**src/rtl/uart_defs_pkg.sv**
```systemverilog
// Shared UART definitions: oversampling default, FSM state encodings and
// frame shape constants used by both the transmit and receive paths.
package uart_defs;

   localparam int OVERSAMPLE_DEF = 16;
   localparam int DATA_BITS      = 8;
   localparam int STOP_BITS      = 1;

   localparam logic [1:0] ST_IDLE  = 2'd0;
   localparam logic [1:0] ST_START = 2'd1;
   localparam logic [1:0] ST_DATA  = 2'd2;
   localparam logic [1:0] ST_STOP  = 2'd3;

endpackage

```
**src/rtl/uart_rx_sync.sv**
```systemverilog
// rx synchronizer plus a two-deep history of tick samples; maj is the vote of
// the two previous tick samples and the current synced level.
module uart_rx_sync #(
   parameter int SYNC_STAGES = 2
) (
   input  logic clk,
   input  logic rst,
   input  logic sample_tick,
   input  logic rx,
   output logic rx_s,
   output logic maj
);

   logic [SYNC_STAGES-1:0] sync_q;
   logic [1:0]             hist_q;

   function automatic logic maj3(input logic a, input logic b, input logic c);
      return (a & b) | (a & c) | (b & c);
   endfunction

   always_ff @(posedge clk) begin
      if (rst) begin
         sync_q <= '1;
         hist_q <= 2'b11;
      end else begin
         sync_q <= {sync_q[SYNC_STAGES-2:0], rx};
         if (sample_tick) hist_q <= {hist_q[0], rx_s};
      end
   end

   assign rx_s = sync_q[SYNC_STAGES-1];
   assign maj  = maj3(hist_q[1], hist_q[0], rx_s);

endmodule

```
**src/rtl/uart_rx.sv**
```systemverilog
// 8N1 UART receiver with oversampled 3-sample majority voting, a one-byte
// holding register and sticky frame/overrun status cleared by a read.
module uart_rx
   import uart_defs::*;
#(
   parameter int OVERSAMPLE  = OVERSAMPLE_DEF,
   parameter int SYNC_STAGES = 2
) (
   input  logic       clk,
   input  logic       rst,
   input  logic       sample_tick,
   input  logic       rx,
   input  logic       rd_ack,
   output logic [7:0] data,
   output logic       data_ready,
   output logic       busy,
   output logic       frame_err,
   output logic       overrun
);

   localparam int PH_W = $clog2(OVERSAMPLE);
   localparam int BC_W = $clog2(DATA_BITS);
   localparam logic [PH_W-1:0] PH_MID  = PH_W'(OVERSAMPLE / 2 - 1);
   localparam logic [PH_W-1:0] PH_LAST = PH_W'(OVERSAMPLE - 1);
   localparam logic [BC_W-1:0] BC_LAST = BC_W'(DATA_BITS - 1);

   logic [1:0]           state;
   logic [PH_W-1:0]      phase;
   logic [BC_W-1:0]      bit_cnt;
   logic [DATA_BITS-1:0] shreg;
   logic                 armed;
   logic                 rx_s;
   logic                 maj;
   logic                 good_frame;
   logic                 bad_frame;
   logic                 ack_hit;

   uart_rx_sync #(.SYNC_STAGES(SYNC_STAGES)) u_sync (
      .clk         (clk),
      .rst         (rst),
      .sample_tick (sample_tick),
      .rx          (rx),
      .rx_s        (rx_s),
      .maj         (maj)
   );

   assign good_frame = sample_tick && (state == ST_STOP) && (phase == PH_LAST) && maj;
   assign bad_frame  = sample_tick && (state == ST_STOP) && (phase == PH_LAST) && !maj;
   assign ack_hit    = rd_ack && data_ready;
   assign busy       = (state != ST_IDLE);

   // armed blocks a restart until the line has been seen high in IDLE (break, reset mid-frame)
   always_ff @(posedge clk) begin
      if (rst) begin
         state   <= ST_IDLE;
         phase   <= '0;
         bit_cnt <= '0;
         shreg   <= '0;
         armed   <= 1'b0;
      end else if (sample_tick) begin
         case (state)
            ST_IDLE: begin
               if (rx_s) begin
                  armed <= 1'b1;
               end else if (armed) begin
                  state <= ST_START;
                  phase <= '0;
                  armed <= 1'b0;
               end
            end
            ST_START: begin
               if (phase == PH_MID) begin
                  phase   <= '0;
                  bit_cnt <= '0;
                  state   <= maj ? ST_IDLE : ST_DATA;
               end else begin
                  phase <= phase + 1'b1;
               end
            end
            ST_DATA: begin
               if (phase == PH_LAST) begin
                  phase <= '0;
                  shreg <= {maj, shreg[DATA_BITS-1:1]};
                  if (bit_cnt == BC_LAST) state <= ST_STOP;
                  else bit_cnt <= bit_cnt + 1'b1;
               end else begin
                  phase <= phase + 1'b1;
               end
            end
            ST_STOP: begin
               if (phase == PH_LAST) begin
                  phase <= '0;
                  state <= ST_IDLE;
               end else begin
                  phase <= phase + 1'b1;
               end
            end
            default: state <= ST_IDLE;
         endcase
      end
   end

   // A load coinciding with rd_ack replaces the consumed byte without flagging overrun
   always_ff @(posedge clk) begin
      if (rst) begin
         data       <= 8'h00;
         data_ready <= 1'b0;
         frame_err  <= 1'b0;
         overrun    <= 1'b0;
      end else begin
         if (good_frame && (!data_ready || rd_ack)) begin
            data       <= shreg;
            data_ready <= 1'b1;
         end else if (ack_hit) begin
            data_ready <= 1'b0;
         end
         if (good_frame && data_ready && !rd_ack) overrun <= 1'b1;
         else if (ack_hit) overrun <= 1'b0;
         if (bad_frame) frame_err <= 1'b1;
         else if (ack_hit) frame_err <= 1'b0;
      end
   end

endmodule

```
**config.mk**
```make
export PLATFORM = asap7
export DESIGN_NAME = uart_rx
export DESIGN_NICKNAME = d
export VERILOG_FILES = /design/src/rtl/uart_defs_pkg.sv /design/src/rtl/uart_rx_sync.sv /design/src/rtl/uart_rx.sv
export SDC_FILE = /design/constraint.sdc
export NUM_CORES = 1
export LEC_CHECK = 0
export BUFFER_PORTS_ARGS = -buffer_cell BUFx4_ASAP7_75t_R
export CELL_PAD_IN_SITES_DETAIL_PLACEMENT = 0
export CELL_PAD_IN_SITES_GLOBAL_PLACEMENT = 1
export CORE_ASPECT_RATIO = 0.75
export CORE_MARGIN = 1
export CORE_UTILIZATION = 34
export CORNER = BC
export DETAILED_ROUTE_END_ITERATION = 8
export HOLD_SLACK_MARGIN = 15.0
export PLACE_DENSITY_LB_ADDON = 0.12
export REMOVE_ABC_BUFFERS = 1
export SYNTH_ARGS = -nofsm -noshare
export SYNTH_HDL_FRONTEND = slang
export SYNTH_SLANG_ARGS = --single-unit
```
**constraint.sdc**
```tcl
# times in ps, capacitances in fF
create_clock -name clk -period 280 [get_ports clk]
set_input_delay 0 -clock clk [delete_from_list [all_inputs] [get_ports clk]]
set_output_delay 0 -clock clk [all_outputs]
set_load 0.5 [all_outputs]
```
Yosys cells after proc, flatten, opt, wreduce, memory -nomap -nowiden:

Cells that the tools add are included.

* flip-flop bits (word level): 33
* bits of input ports: 5
* output and inout bits: 12
* logic and storage cells: 77

* $add $sub $neg: 2
* equal/unequal tests: 13
* muxes and demuxes: 22
* bitwise logic cells: 5
* reductions and logical operators: 24

Operators with widths (count)
* two-way mux 4 bit: 4
* two-way mux 2 bit: 7
* inequality test 2 bit (second input constant): 6
* case mux 4 bit (3 select lines): 1
* nonzero test 2 bit: 5
* two-way mux 3 bit: 3
* logical AND 1 bit: 8
* case mux 2 bit (4 select lines): 1
* AND reduction 7 bit: 1
* case mux 3 bit (2 select lines): 1
* AND reduction 3 bit: 2
* two-way mux 1 bit: 5
* AND reduction 5 bit: 1
* adder 4 x 1 -> 4 bit (second input constant): 1
* == test 2 bit (second input constant): 2
* == test 4 x 3 -> 1 bit (second input constant): 1
* == test 4 bit (second input constant): 1
* adder 3 x 1 -> 3 bit (second input constant): 1
* AND 1 bit: 3
* == test 3 bit (second input constant): 1
* zero test 1 bit: 3
* == test 2 x 1 -> 1 bit (second input constant): 1
* zero test 2 bit: 1
* inequality test 2 x 1 -> 1 bit (second input constant): 1
* 4 further kinds: 5

Depth between registers and ports, before layout:

Gate-level depths: netlist of run 1.

* depth after elaboration: 7
* depth in mapped cells: 7
* depth with buffers taken out: 4

By module:

A second synthesis of run 1 with hierarchy kept.

* cell total of the unflattened synthesis: 184
* area total of the unflattened synthesis: 22.832 um^2

By module, submodules not included
* uart_rx: instances 1, cells each 167, area an instance 20.660 um^2
* uart_rx_sync: instances 1, cells each 17, area an instance 2.172 um^2

Least setup slack after synthesis of run 1:

OpenSTA, ideal clock, no wires.

* path kind: register -> register
* start: reg phase[1]
* end: reg data[0]
* arrival: 180.3 ps
* slack: 84.5 ps
* cell stages (with the launch flop): 6
* path buffers: 1
* cell sequence: DFFHQNx1 -> OR4x1 -> OR5x1 -> BUFx6f -> NOR2x1 -> OA211x2

* word-level cells in the longest chain between the ends: 4

Ends and longest elaborated chain
* start: declaration: line uart_rx.sv:28 `logic [PH_W-1:0] phase;`
* start signal: assignment: line uart_rx.sv:77 `phase <= phase + 1'b1;`
* start signal: assignment: line uart_rx.sv:87 `phase <= phase + 1'b1;`
* start signal: assignment: line uart_rx.sv:95 `phase <= phase + 1'b1;`
* == test 4 bit: line uart_rx.sv:47 `assign good_frame = sample_tick && (state == ST_STOP) && (phase == PH_LAST) && maj;`
* logical AND 1 bit (2 in series): line uart_rx.sv:47
* logical AND 1 bit: line uart_rx.sv:111 `if (good_frame && (!data_ready || rd_ack)) begin`
* end signal: assignment: line uart_rx.sv:112 `data <= shreg;`
* end: declaration: line uart_rx.sv:14 `output logic [7:0] data,`

Every way passes these cells.
A chain may end at the register's enable or synchronous reset.

Worst setup path after layout of run 1:

* start: reg phase[0]
* end: reg data[6]

Same word-level chain as after synthesis.

==> impl_metrics.toml, run 1 <==
[clocking]
clockBufferDepth = 2
cts_buffers = 5
clk_latency_ps = 38
postCtsSetupBuffers = 0
cts_tree = "done"
clock_sinks = 33
path_clk_slew_ps = 24
htreeDepth = 2
cts-root-buf = "BUFx2"

[power]
peakVddDrop_mv = 2.79
p_int_mw = 0.264
power_density_mw_per_mm2 = 12100
swShare_pct = 22.5
p_leak_nw = 17.8
clockPowerShare_pct = 41.2
switching_power_mw = 0.0768
p_total_mw = 0.341
power_frac_comb_pct = 6.0
seq_power_share_pct = 52.8

[timing]
slew_headroom_pct = 61.2
hold_slack_ps = 15.2
hold_viol = 0
rsz0062_at_grt = "no"
fmax_mhz = 4470
period_needed_ps = 224
slew_viol_final = 0
fin_tns_setup_ps = 0
setup_viol = 0
fin_worst_skew_ps = 2.98
tightest_slew_ps = 124
fin_crit_sh_pct = 79.9

[yosys]
synth_top_cell_by_area = "DFFHQNx1"
syn_inst = 186
yosysTopAreaCellShare_pct = 40.4
synthFlopType = "DFFHQNx1"
ys_ff_latch = 33
syn_area_um2 = 23.8
yosysWarnings = 1
ys_seq_area_share_pct = 40.4
synth.avg_cell_area_um2 = 0.128
synthDistinctLibCells = 28
synthArstFlopShare_pct = 0
synth.area.top_cells = "DFFHQNx1, OA211x2, INVx1, NAND2x1, OR3x1"

[worst_setup_path]
crit_end = "data[6]"
crit_fanout = 11
rr_startpoint = "phase[0]"
rr_worst_depth = 4
rr_endpoint = "data[6]"
cp.required_ps = 311
r2r_slack_ps = 56
critPathKind = "flop to flop"
worstPathArrival_ps = 255
critical_path.startpoint = "phase[0]"
worstSetupEndpointType = "flop"
critPathLaunchType = "flop"

[floorplan]
dieArea_um2 = 108
ioPinCount = 17
dieWidth_um = 11.7
num_rows = 26
die_y_um = 9.25
core-area_um2 = 67.5
start_util_pct = 35.3

[cells_and_area]
ff_latch_area_um2 = 9.62
multiInputGateArea_um2 = 11.8
drive_gt1_share_pct = 37.2
final_area_um2 = 28.1
nFillCells = 353
area_growth_pct = 17.9
final_nets = 219
n_antenna_cell = 0

[global_routing]
grt_overflow = 0
grt_max_degree = 27
grt_pass1_vias = 1524
grt_pass1_wl_um = 728
track_usage_pct = 5.25

[placement]
post_dp_cell_area_um2 = 26.1
io_buffer_count = 16
gp_congestion = 0.522
dp_hpwl_um = 303

[detailed_routing]
ant_nets = 0
drc = 0
first_pass_iters = 2
drt_wl_total_um = 448
vias = 1731
vias_per_cell = 6.48
wl_per_cell_um = 1.68
drt-initial-drc-count = 33

[job]
drv_cap = 0

[min_path]
hold_path.class = "primary input to flop"

[run_status]
status = "finished, final reports clean"
==> cell usage after synthesis (4+ instances only) <==
master,n
AND2x2,4
AND3x1,10
AND4x1,4
AO21x1,5
BUFx2,6
DFFHQNx1,33
INVx1,35
NAND2x1,14
NOR2x1,7
OA211x2,19
OA21x2,6
OR3x1,11
OR4x1,5
==> worst min-delay path by stage <==
stage                      from         end  cells after the start
global placement         rd_ack     overrun                      2
global route        sample_tick    state[0]                      4
CTS                 sample_tick    state[0]                      4
detailed placement       rd_ack     overrun                      2
finish              sample_tick    state[0]                      4
floorplan                   rst  data_ready                      1
==> what timing repair did <==
item	4_1_cts	5_1_grt
endpoints found under the setup margin	0	0
hold buffers	14	0
hold endpoints to repair	15	0
resized for setup	0	0
==> through the flow <==
step                setup WS, ps  instances  util, %
floorplan                   71.2        176        -
global placement            58.4        245     38.7
detailed placement          53.9        245     38.7
CTS                         56.6        267     41.6
global route                47.9        267     41.6
finish                      56.3        267     41.6
==> sequential cells by signal, indices dropped and copies added, names as in the netlist <==
signal / flops
armed: 1
bit_cnt: 3
data: 8
data_ready: 1
frame_err: 1
overrun: 1
phase: 4
shreg: 8
state: 2
u_sync.hist_q: 2
u_sync.sync_q: 2
==> cells in the final DEF, fill, tap and decap left out, drive strengths merged <==
cell and instances:
AOI211 2, AND2 4, XNOR2 2, OA211 19, AO221 1, INV 35
XOR2 1, OR3 11, DFFHQN 33, AND3 10, OR5 3, AND4 4
OA31 2, OR2 2, AO31 3, BUF 39, OA21 6, OR4 5
AOI21 3, AO21 5, NOR2 7, MAJ 1, NOR3 1, NAND2 14
AND5 1, AO33 1
==> power by group through the flow <==
stage	Combinational [mW]	Clock (mW)	Sequential, mW
2_1_floorplan	0.00981	0	0.187
3_3_place_gp	0.0166	0	0.187
3_5_place_dp	0.0166	0	0.187
4_1_cts	0.0205	0.141	0.180
5_1_grt	0.0214	0.147	0.180
6_report	0.0204	0.140	0.180
==> final cells by class <==
class                           count  share of cell area, %
Multi-Input combinational cell    108                   41.9
Sequential cell                    33                   34.3
Timing Repair Buffer               31                   9.77
Inverter                           35                   5.45
Tap cell                           52                   5.40
Clock buffer                        8                   3.22
==> critical path, cell delays in order (launching register included) <==
cell	delay [ps]
DFFHQNx1	57
OR4x1	39
OR5x1	59
NOR2x1	33
OA211x2	27
==> logic make-up after synthesis <==
kind of cell	count (synthesis)	share of synthesized area, %
adder cells (fa/ha/maj)	1	0.551
AND/OR/NAND/NOR	62	24.1
XOR/XNOR	3	2.02
AO/OA/AOI/OAI	42	22.7
buffers and inverters	45	10.2
flip-flops	33	40.4
==> metal layers <==
metal | routed length (um) | share of wire [%] | up-vias | GRT usage, %
M7 | 0 | 0 | - | 0
M6 | 0 | 0 | 0 | 0
M5 | 9 | 2.0 | 0 | 1.51
M4 | 35 | 7.8 | 15 | 2.15
M3 | 179 | 40 | 86 | 8.12
M2 | 224 | 50 | 936 | 14.2
M1 | - | - | 694 | -
Power figures use the tool's default switching activity.
==> inputs of run 2 (changes only) <==
- clock period: 280 -> 190 ps (I/O delays scaled with it)
==> run 2 against run 1 <==
Compared with the run above:
- routed wire length fell by 0.89%
- register-to-register slack got worse by 49 ps
- maximum frequency rose by 22%
- die area did not move
- clock power rose by 46%
- sequential power rose by 47%
- global-route usage barely moved
- critical endpoint unchanged
==> impl_metrics.toml, run 2 (synthesized netlist as in run 1, its figures left out) <==
[worst_setup_path]
critPathSlowestCell = "DFFHQNx1"
worstSetupEndpointType = "flop"
path_cells = "OR4x1 > OR5x1 > BUFx3 > OR3x1 > OA211x2"
critPathKind = "flop to flop"
slowest_delay_ps = 41
rr_startpoint = "phase[1]"
r2r_slack_ps = 7
critPathLaunchType = "flop"
worstPathArrival_ps = 220
crit_buf_inv = 1
critPathTopFamily = "simple AND/OR/NAND/NOR gates"
cp.required_ps = 227
crit_fanout = 6
critical_path.startpoint = "phase[1]"

[cells_and_area]
fin_cells = 281
n_antenna_cell = 0
final_area_um2 = 29.3
final_common_cell = "INVx1"
multiInputGateArea_um2 = 11.8
drive_gt1_share_pct = 41.0
final_util_pct = 43.5
ff_latch_area_um2 = 9.62
nFillCells = 369
area_growth_pct = 23.2
mostFrequentLayoutCells = "INVx1, DFFHQNx1, BUFx2"
final_nets = 233
top_regs = "data: 8 flops, shreg: 8 flops, phase: 4 flops"

[timing]
slew_headroom_pct = 82.4
rsz0062_at_grt = "no"
fin_crit_sh_pct = 96.4
fin_tns_setup_ps = 0
fin_worst_skew_ps = 2.90
period_needed_ps = 183
fmax_mhz = 5460
hold_slack_ps = 16.8
tightest_slew_ps = 56.3
setup_viol = 0
hold_viol = 0
slew_viol_final = 0

[power]
p_int_mw = 0.391
p_leak_nw = 19.8
power_frac_comb_pct = 6.7
swShare_pct = 22.2
clockPowerShare_pct = 40.8
switching_power_mw = 0.112
seq_power_share_pct = 52.5
peakVddDrop_mv = 5.69
power_density_mw_per_mm2 = 17100

[floorplan]
die_y_um = 9.25
ioPinCount = 17
dieWidth_um = 11.7
core-area_um2 = 67.5
num_rows = 26
dieArea_um2 = 108
start_util_pct = 35.3

[run_status]
status = "finished, final reports clean"

[detailed_routing]
vias = 1753
drc = 0
drt_wl_total_um = 444
first_pass_iters = 4
vias_per_cell = 6.24
drt-initial-drc-count = 28
ant_nets = 0
wl_per_cell_um = 1.58

[clocking]
clockBufferDepth = 2
clock_sinks = 33
cts-root-buf = "BUFx2"
htreeDepth = 2
cts_tree = "done"
path_clk_slew_ps = 23
cts_buffers = 5
cts_resized = 0
clk_latency_ps = 38

[placement]
dp.cells = 258
gp_congestion = 0.530
io_buffer_count = 16
post_dp_cell_area_um2 = 27.3
dp_hpwl_um = 319

[job]
drv_cap = 0

[global_routing]
grt_max_degree = 20
grt_overflow = 0
grt_pass1_vias = 1690
track_usage_pct = 5.27
grt_pass1_wl_um = 742

[min_path]
hold_path.class = "primary input to flop"
min-delay-start = "sample_tick"
==> run 2: changes by cell type in the layout (fill, tap and decap cells not counted), sizes merged <==
cell,previous run,this run
BUF,39,53
==> run 2: worst register-to-register path: cells and delay by family, from the launching register on <==
kind                   cells  stage delay (ps)
buffers and inverters      1               21
AOI/OAI and AO/OA          1               26
DFF                        1               41
and+or+nand+nor            3               96
==> run 2: final cells by class <==
cell class | count | share of cell area, %
repair buffers | 45 | 13.7
flip-flops and latches | 33 | 32.8
well taps | 52 | 5.17
inverters | 35 | 5.22
clock buffers | 8 | 3.08
multi-input cells | 108 | 40.1
==> run 2: layer usage <==
layer	global-route usage, %	vias to the layer above	wire length (um)	part of all wire (%)
M1	-	722	-	-
M6	0	0	0	0
M3	9.35	58	193	43
M5	1.32	0	8	1.8
M7	0	-	0	0
M2	13.0	961	213	48
M4	2.08	12	27	6.1
==> run 2: what timing repair did <==
item | 4_1_cts | 5_1_grt
endpoints found under the hold margin | 15 | 0
setup endpoints to repair | 0 | 1
setup buffers | 0 | 0
hold buffers | 15 | 0
==> run 2: worst paths after layout <==
kind / endpoint / cells after the start
hold / removal: state[0] / 4
setup / recovery: data[6] / 5
setup reg to reg: data[6] / 5
hold reg to reg: u_sync.sync_q[1] / 1
==> run 2: power groups by stage <==
stage | clock network (mW) | registers (mW) | logic [mW]
floorplan | 0 | 0.276 | 0.0144
global placement | 0 | 0.275 | 0.0277
detailed placement | 0 | 0.275 | 0.0277
CTS | 0.207 | 0.264 | 0.0338
global route | 0.214 | 0.264 | 0.0354
finish | 0.205 | 0.264 | 0.0337
==> run 2: metrics by stage <==
| step | power [mW] | setup slack, ps |
|---|---|---|
| after floorplan | 0.290 | -18.8 |
| after CTS | 0.505 | 3.70 |
| after global routing | 0.513 | 2.48 |
| after detailed placement | 0.303 | -0.0702 |
| final | 0.503 | 6.88 |
| after global placement | 0.303 | 4.03 |
==> inputs of run 3 (changes only) <==
- SYNTH_HIERARCHICAL: unset -> 1
- SYNTH_MINIMUM_KEEP_SIZE: unset -> 0
- clock period: 190 -> 149 ps (I/O delays scaled with it)
==> run 3 against run 2 <==
Compared with the run above:
- the run now ends with setup timing unresolved
- total power grew 25%
- clock power grew 17%
- worst setup slack lost 30 ps
- worst hold slack lost 0.20 ps
- largest cell class unchanged
- highest routed layer unchanged
==> impl_metrics.toml, run 3 <==
[yosys]
synth_simple_gate_area_share_pct = 22.2
yosysWarnings = 33
ys_ff_latch = 33
syn_area_um2 = 22.8
syn_inst = 184
synth_fa_ha_area_share_pct = 0.575
synthTopCellsByCount = "INVx1, DFFHQNx1, OA211x2"
yosysMostFrequentCell = "INVx1"
ys_seq_area_share_pct = 42.1
synthArstFlopShare_pct = 0
synth_top_cell_by_area = "DFFHQNx1"
synth_compound_area_share_pct = 24.2
synth.area.top_cells = "DFFHQNx1, OA211x2, INVx1, NAND2x1, AO21x1"
yosysTopAreaCellShare_pct = 42.1
synth_comb_area_leader = "compound AO/OA/AOI/OAI gates"
synth-xor-area-share_pct = 0
synth.avg_cell_area_um2 = 0.124
synthDistinctLibCells = 25
synthFlopType = "DFFHQNx1"

[power]
seq_power_share_pct = 53.7
clockPowerShare_pct = 38.3
switching_power_mw = 0.143
p_leak_nw = 25.3
peakVddDrop_mv = 6.01
power_frac_comb_pct = 8.1
p_total_mw = 0.627
power_density_mw_per_mm2 = 19800
p_int_mw = 0.484
swShare_pct = 22.8

[timing]
fin_worst_skew_ps = 4.24
rsz0062_at_grt = "yes"
fin_crit_sh_pct = 115
worst_slack_ps = -23.0
slew_viol_final = 0
fmax_mhz = 5810
slew_headroom_pct = 86.3
hold_viol = 0
period_needed_ps = 172
tightest_slew_ps = 44.0
setup_viol = 27

[run_status]
status = "finished with violations"
violations = "setup timing"

[cells_and_area]
final_common_cell = "INVx1"
top_regs = "data: 8 flops, shreg: 8 flops, phase: 4 flops"
multiInputGateArea_um2 = 11.0
area_growth_pct = 38.4
ff_latch_area_um2 = 9.62
nFillCells = 334
final_area_um2 = 31.6
fin_cells = 307
final_util_pct = 49.8
mostFrequentLayoutCells = "INVx1, BUFx3, DFFHQNx1"
n_antenna_cell = 0
drive_gt1_share_pct = 51.4
final_nets = 261

[clocking]
clock_sinks = 33
cts_tree = "done"
htreeDepth = 2
path_clk_slew_ps = 25
clk_latency_ps = 38
cts_buffers = 5
clockBufferDepth = 2
cts-root-buf = "BUFx2"

[worst_setup_path]
worstPathArrival_ps = 212
critPathSlowestCell = "DFFHQNx1"
crit_buf_inv = 1
crit_top_cell = "OA211x2"
slowest_delay_ps = 44
critPathTopFamily = "simple AND/OR/NAND/NOR gates"
worstSetupEndpointType = "flop"
crit_fanout = 3
critPathKind = "flop to flop"
critPathLaunchType = "flop"
cp.required_ps = 189
path_cells = "BUFx3 > OR5x1 > OA211x2 > OR4x1 > OA211x2"

[placement]
gp_congestion = 0.512
dp.cells = 273
io_buffer_count = 16
post_dp_cell_area_um2 = 28.0
dp_hpwl_um = 340

[job]
drv_cap = 0

[detailed_routing]
drt_wl_total_um = 497
first_pass_iters = 2
wl_per_cell_um = 1.62
drt-initial-drc-count = 72
drc = 0
vias = 1840
vias_per_cell = 5.99
ant_nets = 0

[floorplan]
dieWidth_um = 11.5
ioPinCount = 17
die_y_um = 9.10
dieArea_um2 = 104
start_util_pct = 36.0
core-area_um2 = 63.4
num_rows = 25

[min_path]
hold_path.class = "primary input to flop"

[global_routing]
grt_pass1_vias = 1799
grt_overflow = 0
track_usage_pct = 6.18
grt_pass1_wl_um = 812
grt_max_degree = 17
run 3: cell types whose count changed in the layout (fill, tap and decap cells not counted), sizes merged, moves of 4 or more:
| cell | before | now |
|---|---|---|
| BUF | 53 | 82 |
| OA211 | 19 | 24 |
| NOR2 | 7 | 2 |
| OR3 | 11 | 3 |
| OR2 | 2 | 6 |
| AND3 | 10 | 4 |
| AO21 | 5 | 13 |
run 3: metal layers:
layer	wire length, um	vias to the layer above	global-route usage (%)
M7	0	-	0
M6	0	0	0
M5	9	0	1.39
M4	35	14	1.99
M3	232	79	12.3
M2	219	980	14.1
M1	-	767	-
run 3: path summary, 6_finish.rpt:
kind	startpoint	to	slack, ps	depth (start not counted)
max reg2reg	phase[2]	bit_cnt[2]	-23	5
min	rd_ack	data_ready	17	5
min reg2reg	u_sync/sync_q[0]	u_sync/sync_q[1]	33	1
max	phase[2]	bit_cnt[2]	-23	5
run 3: power groups by stage:
| stage | sequential [mW] | combinational (mW) | clock [mW] |
|---|---|---|---|
| floorplan | 0.351 | 0.0190 | 0 |
| global placement | 0.350 | 0.0383 | 0 |
| detailed placement | 0.350 | 0.0386 | 0 |
| CTS | 0.336 | 0.0490 | 0.243 |
| global route | 0.337 | 0.0526 | 0.251 |
| finish | 0.337 | 0.0506 | 0.240 |
run 3: worst min-delay path, cell delays in order:
cell,delay (ps)
BUFx2,10
BUFx4,16
BUFx2,13
OR2x2,19
AOI21x1,9
run 3: repair_timing:
| item | 4_1_cts | 5_1_grt |
|---|---|---|
| pin swaps | 20 | 20 |
| setup buffers | 5 | 5 |
| endpoints found under the setup margin | 29 | 29 |
| hold buffers | 14 | 0 |
| gates resized for setup | 8 | 5 |
| endpoints found under the hold margin | 14 | 0 |
| cloned | 3 | 0 |
run 3: area by class of cell:
| cell class | instances | share of cell area [%] |
|---|---|---|
| multi-input cells | 105 | 34.9 |
| flip-flops and latches | 33 | 30.4 |
| repair buffers | 74 | 22.2 |
| inverters | 37 | 5.21 |
| well taps | 50 | 4.61 |
| clock buffers | 8 | 2.63 |
run 3: cells by family after synthesis:
kind of cell             after synthesis
adder cells (fa/ha/maj)                1
flip-flops                            33
buffers and inverters                 46
AND/OR/NAND/NOR                       53
AO/OA/AOI/OAI                         51
run 3: metrics by stage:
stage | setup WS, ps | TNS (ps) | hold slack, ps
2_1_floorplan | -56.5 | -1018 | -5.27
3_3_place_gp | -25.8 | -546 | 18.4
3_5_place_dp | -27.9 | -579 | 18.5
4_1_cts | -22.1 | -435 | 15.3
5_1_grt | -23.7 | -514 | 17.5
6_report | -23.0 | -440 | 16.6
